File: src/rtl/lsu_ctrl.sv
// lsu_ctrl: load/store sequencer between the RV32I core and a handshaked data bus.
// Ports: core side (MemRead/MemWrite/LdStrSrc/Addr/WData -> Stall/LdData/LdValid/
//   MisalignExc/BusErrExc), bus side (bus_req/we/addr/be/wdata -> bus_rdata/ack/err).
module lsu_ctrl #(
  parameter  int TIMEOUT = 16,
  localparam int TO_W    = $clog2(TIMEOUT) + 1
) (
  input  logic        clk,
  input  logic        reset,
  input  logic        MemRead,
  input  logic        MemWrite,
  input  logic [2:0]  LdStrSrc,
  input  logic [31:0] Addr,
  input  logic [31:0] WData,
  output logic        Stall,
  output logic [31:0] LdData,
  output logic        LdValid,
  output logic        MisalignExc,
  output logic        BusErrExc,
  output logic        bus_req,
  output logic        bus_we,
  output logic [31:0] bus_addr,
  output logic [3:0]  bus_be,
  output logic [31:0] bus_wdata,
  input  logic [31:0] bus_rdata,
  input  logic        bus_ack,
  input  logic        bus_err
);

  typedef enum logic [1:0] {
    IDLE = 2'd0,
    REQ  = 2'd1,
    DONE = 2'd2
  } state_t;

  state_t      state_q, state_d;
  logic [TO_W-1:0] cnt_q, cnt_d;
  logic        we_q, we_d;
  logic [31:0] addr_q, addr_d;
  logic [3:0]  be_q, be_d;
  logic [31:0] wdata_q, wdata_d;
  logic [1:0]  a_q, a_d;
  logic [2:0]  f3_q, f3_d;
  logic [31:0] ld_data_q, ld_data_d;
  logic        ld_valid_q, ld_valid_d;
  logic        berr_q, berr_d;

  logic        acc, illegal;
  logic [3:0]  be_new;
  logic [31:0] wdata_new;
  logic [31:0] shifted;
  logic [7:0]  byte_v;
  logic [15:0] half_v;
  logic [31:0] ld_ext;
  logic        to_hit, err_now;

  always_comb begin
    acc = MemRead | MemWrite;

    illegal = 1'b1;
    case (LdStrSrc)
      3'b000:  illegal = 1'b0;
      3'b001:  illegal = Addr[0];
      3'b010:  illegal = |Addr[1:0];
      3'b100:  illegal = MemWrite;
      3'b101:  illegal = MemWrite | Addr[0];
      default: illegal = 1'b1;
    endcase

    be_new    = 4'hf;
    wdata_new = WData;
    unique case (1'b1)
      LdStrSrc[1:0] == 2'b00: begin
        be_new    = 4'b0001 << Addr[1:0];
        wdata_new = {4{WData[7:0]}};
      end
      LdStrSrc[1:0] == 2'b01: begin
        be_new    = Addr[1] ? 4'b1100 : 4'b0011;
        wdata_new = {2{WData[15:0]}};
      end
      default: begin
        be_new    = 4'hf;
        wdata_new = WData;
      end
    endcase

    shifted = bus_rdata >> {a_q, 3'b000};
    byte_v  = shifted[7:0];
    half_v  = a_q[1] ? bus_rdata[31:16] : bus_rdata[15:0];
    case (f3_q)
      3'b000:  ld_ext = {{24{byte_v[7]}}, byte_v};
      3'b001:  ld_ext = {{16{half_v[15]}}, half_v};
      3'b100:  ld_ext = {24'd0, byte_v};
      3'b101:  ld_ext = {16'd0, half_v};
      default: ld_ext = bus_rdata;
    endcase

    // An ack on the final timeout cycle still completes; err always wins.
    to_hit  = cnt_q == TO_W'(TIMEOUT - 1);
    err_now = bus_err | (to_hit & ~bus_ack);
  end

  always_comb begin
    state_d    = state_q;
    cnt_d      = cnt_q;
    we_d       = we_q;
    addr_d     = addr_q;
    be_d       = be_q;
    wdata_d    = wdata_q;
    a_d        = a_q;
    f3_d       = f3_q;
    ld_data_d  = ld_data_q;
    ld_valid_d = 1'b0;
    berr_d     = 1'b0;
    case (state_q)
      IDLE: begin
        if (acc && !illegal) begin
          we_d    = MemWrite;
          addr_d  = {Addr[31:2], 2'b00};
          be_d    = be_new;
          wdata_d = wdata_new;
          a_d     = Addr[1:0];
          f3_d    = LdStrSrc;
          state_d = REQ;
        end
      end
      REQ: begin
        cnt_d = cnt_q + 1'b1;
        if (err_now) begin
          berr_d  = 1'b1;
          state_d = DONE;
        end else if (bus_ack) begin
          if (!we_q) ld_data_d = ld_ext;
          ld_valid_d = ~we_q;
          state_d    = DONE;
        end
      end
      DONE: begin
        cnt_d   = '0;
        state_d = IDLE;
      end
      default: state_d = IDLE;
    endcase
  end

  always_ff @(posedge clk or posedge reset) begin
    if (reset) begin
      state_q    <= IDLE;
      cnt_q      <= '0;
      we_q       <= 1'b0;
      addr_q     <= '0;
      be_q       <= '0;
      wdata_q    <= '0;
      a_q        <= '0;
      f3_q       <= '0;
      ld_data_q  <= '0;
      ld_valid_q <= 1'b0;
      berr_q     <= 1'b0;
    end else begin
      state_q    <= state_d;
      cnt_q      <= cnt_d;
      we_q       <= we_d;
      addr_q     <= addr_d;
      be_q       <= be_d;
      wdata_q    <= wdata_d;
      a_q        <= a_d;
      f3_q       <= f3_d;
      ld_data_q  <= ld_data_d;
      ld_valid_q <= ld_valid_d;
      berr_q     <= berr_d;
    end
  end

  // Stall is gated by reset so the core is released the moment reset hits.
  assign Stall = ~reset &
    (((state_q == IDLE) & acc & ~illegal) | (state_q == REQ));
  assign MisalignExc = (state_q == IDLE) & acc & illegal;
  assign bus_req   = state_q == REQ;
  assign bus_we    = we_q;
  assign bus_addr  = addr_q;
  assign bus_be    = be_q;
  assign bus_wdata = wdata_q;
  assign LdData    = ld_data_q;
  assign LdValid   = ld_valid_q;
  assign BusErrExc = berr_q;

endmodule

File: config.mk
export PLATFORM = asap7
export DESIGN_NAME = lsu_ctrl
export DESIGN_NICKNAME = d
export VERILOG_FILES = /design/src/rtl/lsu_ctrl.sv
export SDC_FILE = /design/constraint.sdc
export NUM_CORES = 1
export LEC_CHECK = 0
export ABC_AREA = 1
export BUFFER_PORTS_ARGS = -buffer_cell BUFx2_ASAP7_75t_R
export CAP_MARGIN = 40
export CORE_ASPECT_RATIO = 1.75
export CORE_MARGIN = 3
export CORE_UTILIZATION = 50
export CORNER = BC
export DETAILED_ROUTE_END_ITERATION = 16
export MAX_ROUTING_LAYER = M5
export PLACE_DENSITY = 0.89
export SLEW_MARGIN = 20
export SYNTH_ARGS = -nofsm -noshare
export SYNTH_HDL_FRONTEND = slang
export SYNTH_SLANG_ARGS = --single-unit
File: constraint.sdc
# times in ps, capacitances in fF
create_clock -name clk -period 370 [get_ports clk]
set_input_delay 37 -clock clk [delete_from_list [all_inputs] [get_ports clk]]
set_output_delay 37 -clock clk [all_outputs]
set_load 0.5 [all_outputs]
==> metrics.txt, run 1 <==
CTS Buffer Depth 2; Detailed Route WL 2.73 mm; num rows 67; via count 7519; CP Class flip-flop to flip-flop; M4 WL 361 um; CTS tree built; post-place setup slack 114 ps; cell with the most instances after synthesis NAND2x1; Final Hold Fails 0; max-cap violations 0; hold depth 4; Placed Cells 1139; final-report setup violation count 0; status finished clean; PortBufs 208; Leak 61.1 nW; synthesized area 96.2 um2; M2 wire length 762 um; worst path arrival time 315 ps; Initial Utilization 51.0%; post-route ant nets 0; post-synth top area share 44.5%; CP Launch Type flip-flop; Core ar. 189 um2; placed instance area 118 um2; sequential area share after synthesis 44.5%; cells after synthesis 711; Post-CTS Setup Bufs 0; Syn. warnings 1; syn avg cell area 0.135 um2; RSZ-0062 raised after global routing no; Clk pin slew, worst setup/hold paths 12 ps; Placer Congestion 0.603; CTS Buf Count 17; Max Fclk 3730 MHz; fin area 129 um2; Die Y 24.3 um; largest net degree at the start of global routing 114; Die ar. 401 um2; most instantiated cells after synthesis NAND2x1 (152), INVx1 (133), OAI21x1 (123); Yosys reg bits 113; DRC Markers 0; total grt overflow 0; slack of the worst reg-to-reg path 102 ps; DRT Pass-1 Iters 4; H-tree Lvls 4; Sink Count 113; share of cells above drive strength 1 33.7%; WP data required 416 ps; non-filler cells, final 1253; number of vias per cell 6.00; Layout Nets 1211; Worst Tran Pin Value 167 ps; worst-skew pair later-pin latency 63 ps; setup TNS 0 ps; Final HPWL DP 2.11 mm; crit-path max FO 21; CP max-delay cell NAND2x1; Final Util 68.5%; Slew headroom 47.7%; Hold Crit Class input pin to flip-flop; Post-CTS Resized 0; routed wl M3 1.38 mm; vias in the first global route 7308; Diodes inserted 0; GRT Util Overall 10.7%; FFs w/ async S/R, synth 100%; minimum clock period 268 ps; Max VDD drop 7580 uV; CP Cell Sequence NOR2x1 -> NAND3x1 -> OAI21x1 -> NOR2x1 -> NAND2x1 -> BUFx3 -> OAI21x1; Post-CTS Hold Fix Bufs 77; leading area contributor after synthesis DFFASRHQNx1; Die X 16.5 um; Synth area leaders DFFASRHQNx1 (45%), OAI21x1 (15%), NAND2x1 (14%), INVx1 (6.0%), AOI21x1 (2.8%); crit-path max cell delay 55 ps; Avg WL per Cell 2.17 um; First DRT Iteration DRCs 170; PwrDens 17200 nW/um2; Syn-to-layout area delta 34.3%; final setup margin 102 ps; R2R depth 7; Slew Limit Fails 0; clock skew 4.71 ps; Root Driver BUFx4; first-pass GRT wire length 4.07 mm; Ports 211; Yosys cell types 31; period utilization 72.6%; Crit. End Element flip-flop; Most used DFF post-synth DFFASRHQNx1
where the power goes:
group | internal (mW) | switching (mW) | total (mW)
clock network | 0.359 | 0.204 | 0.564
registers | 0.648 | 0.122 | 0.770
logic | 0.389 | 0.504 | 0.893
sequential cells by signal (all words and copies together), names as in the netlist:
register / cells
BusErrExc: 1
bus_addr: 30
LdValid: 1
a_q: 2
bus_we: 1
LdData: 32
bus_wdata: 32
cnt_q: 5
state_q: 2
bus_be: 4
f3_q: 3
cell families after synthesis:
family	synth area share, %
AO/OA/AOI/OAI	24.2
buffers and inverters	9.93
AND/OR/NAND/NOR	21.2
flip-flops	44.5
other	0.0910
critical path: cells and delay by family, from the launching register on:
family | cells | cell delay, ps
DFF | 1 | 52
buffers and inverters | 1 | 44
and+or+nand+nor | 4 | 113
AOI/OAI and AO/OA | 2 | 29
per-stage QoR:
step                total power, mW  hold slack (ps)
floorplan                      1.38             36.9
global placement               1.64             37.8
detailed placement             1.65             38.1
CTS                            2.24            0.217
global route                   2.32          0.00574
finish                         2.23             1.32
per-layer routing:
| layer | GRT usage (%) | vias up | share of wire [%] |
|---|---|---|---|
| M7 | - | - | 0 |
| M6 | - | 0 | 0 |
| M5 | 3.99 | 0 | 8.1 |
| M4 | 4.82 | 145 | 13 |
| M3 | 17.5 | 480 | 51 |
| M2 | 13.7 | 3999 | 28 |
| M1 | - | 2895 | - |
placed cells by master (no fill, tap or decap), types with 2 or more instances in the layout:
master / instances
AND2x2: 26
AO21x1: 17
AO221x1: 9
AO22x1: 8
AO32x1: 2
AOI21x1: 23
AOI22x1: 7
BUFx10: 16
BUFx12: 4
BUFx2: 292
BUFx3: 5
BUFx6f: 3
DFFASRHQNx1: 113
INVx1: 132
INVx2: 5
INVx3: 5
INVx4: 3
NAND2x1: 152
NAND2x2: 3
NAND3x1: 6
NOR2x1: 28
NOR2x2: 2
OA21x2: 7
OAI21x1: 123
OAI22x1: 3
OR2x2: 3
TIEHIx1: 113
TIELOx1: 2
area by class of cell:
class,count,area [um2]
fillers,924,59.4
multi-input cells,423,43.7
inverters,138,6.15
well taps,134,3.91
repair buffers,298,22.3
clock buffers,25,4.69
tie cells,115,5.03
clock inverters,7,0.539
flip-flops and latches,113,42.8
worst paths after layout:
check	startpoint	end
min	WData[2]	bus_wdata[2]
min reg2reg	bus_addr[15]	bus_addr[15]
min in group asynchronous	reset	f3_q[1]
max reg2reg	cnt_q[0]	LdData[31]
max in group asynchronous	reset	bus_addr[18]
max	cnt_q[0]	LdData[31]
Note: power is estimated with default switching activity, not from simulation.
==> inputs of run 2 (changes only) <==
CORE_UTILIZATION = 49   (was 50)
PLACE_DENSITY = 0.91   (was 0.89)
clock period = 245 ps   (was 370 ps; I/O delays follow)
==> metrics.txt, run 2 (synthesized netlist as in run 1, its figures left out) <==
top sig layer M5; Hold Slack -2.41 ps; Ports 211; Die Y 24.5 um; Syn-to-layout area delta 42.9%; Root Driver BUFx4; Core ar. 190 um2; post-route ant nets 0; first-pass GRT wire length 4.50 mm; CP Cell Sequence NAND2x1 -> INVx1 -> NAND2x1 -> AOI21x1 -> BUFx6f -> OA21x2 -> BUFx2; CP max-delay cell DFFASRHQNx1; crit-path max FO 6; minimum clock period 229 ps; Avg WL per Cell 2.18 um; Detailed Route WL 2.97 mm; PwrDens 25000 nW/um2; Slew headroom 41.6%; Final HPWL DP 2.21 mm; CTS Buffer Depth 2; slack of the worst reg-to-reg path 23 ps; Placer Congestion 0.636; Final Util 72.1%; H-tree Lvls 4; via count 8191; final-report setup violation count 0; Initial Utilization 50.5%; area of the multi-input gates 43.7 um2; most frequent cells in the layout BUFx2 (389), NAND2x1 (152), INVx1 (132), OAI21x1 (123); First DRT Iteration DRCs 201; status finished with violations; Slew Limit Fails 0; WP data required 221 ps; number of vias per cell 6.01; register area 42.8 um2; vias in the first global route 7889; num rows 67; crit-path max cell delay 44 ps; routed wl M3 1.56 mm; Die ar. 407 um2; Hold Crit Class input pin to asynchronous set/reset pin; most common cell after layout, fill and taps aside BUFx2; worst path arrival time 205 ps; clock skew 3.18 ps; Diodes inserted 0; RSZ-0062 raised after global routing no; Leak 67.9 nW; M4 WL 409 um; Max Fclk 4370 MHz; CP Launch Type flip-flop; setup TNS 0 ps; Layout Nets 1322; Die X 16.6 um; PortBufs 208; Clk pin slew, worst setup/hold paths 11 ps; DRT Pass-1 Iters 4; M2 wire length 828 um; CP Class flip-flop to output port; Sink Count 113; largest net degree at the start of global routing 82; total grt overflow 0; CTS tree built; Final Hold Fails 1; cell mode on critical path NAND2x1; DRC Markers 0; failing checks negative hold slack; period utilization 93.5%; Crit. End Element output port; GRT Util Overall 11.4%; Placed Cells 1148; max-cap violations 0; Post-CTS Resized 0; CTS Buf Count 17; Worst Tran Pin Value 187 ps; fillcell total 848; Max VDD drop 14000 uV; worst-skew pair later-pin latency 61 ps; share of cells above drive strength 1 39.7%; non-filler cells, final 1364
run 2: changes by cell type in the layout (fill, tap and decap cells not counted):
cell     previous run  this run
BUFx12              4         3
BUFx16f             1         0
BUFx2             292       389
BUFx3               5        16
BUFx6f              3         6
BUFx8               1         3
run 2: final timing paths:
check / start / to / cells after the start
min: reset / LdData[3] / 4
min in group clk: WData[0] / bus_wdata[0] / 5
max in group asynchronous: reset / bus_addr[8] / 4
min reg2reg: bus_addr[20] / bus_addr[20] / 1
max reg2reg: state_q[0] / bus_addr[20] / 8
max: state_q[0] / Stall / 7
run 2: what timing repair did:
action	4_1_cts	5_1_grt
setup buffers	1	4
endpoints found under the setup margin	1	1
cloned	0	0
hold buffers	179	0
hold endpoints to repair	163	0
run 2: worst max-delay path, delay by kind of cell, from the launching register on:
kind / cells / cell delay (ps)
AO/OA/AOI/OAI: 2 / 31
buffers and inverters: 3 / 42
AND/OR/NAND/NOR: 2 / 25
flip-flops: 1 / 44
run 2: layer usage:
| layer | up-vias | GRT usage, % |
|---|---|---|
| M4 | 139 | 5.05 |
| M6 | 0 | - |
| M7 | - | - |
| M2 | 4370 | 14.9 |
| M1 | 3117 | - |
| M3 | 565 | 19.2 |
| M5 | 0 | 3.30 |
run 2: final cells by class:
type | count | area share, %
repair buffers | 409 | 22.2
flip-flops and latches | 113 | 31.2
well taps | 134 | 2.84
tie cells | 115 | 3.66
inverters | 138 | 4.48
clock inverters | 7 | 0.393
multi-input cells | 423 | 31.8
clock buffers | 25 | 3.45
run 2: report_power, final:
group / switching [mW] / internal [mW]
Clock: 0.304 / 0.546
Sequential: 0.179 / 0.979
Combinational: 0.795 / 0.625
run 2: per-stage QoR:
step,total power [mW],setup WS [ps],cell area [um2]
after floorplan,2.09,40.7,101
after global placement,2.49,41.6,119
after detailed placement,2.52,36.2,119
after CTS,3.43,3.14,137
after global routing,3.56,5.97,137
final,3.43,16.0,137
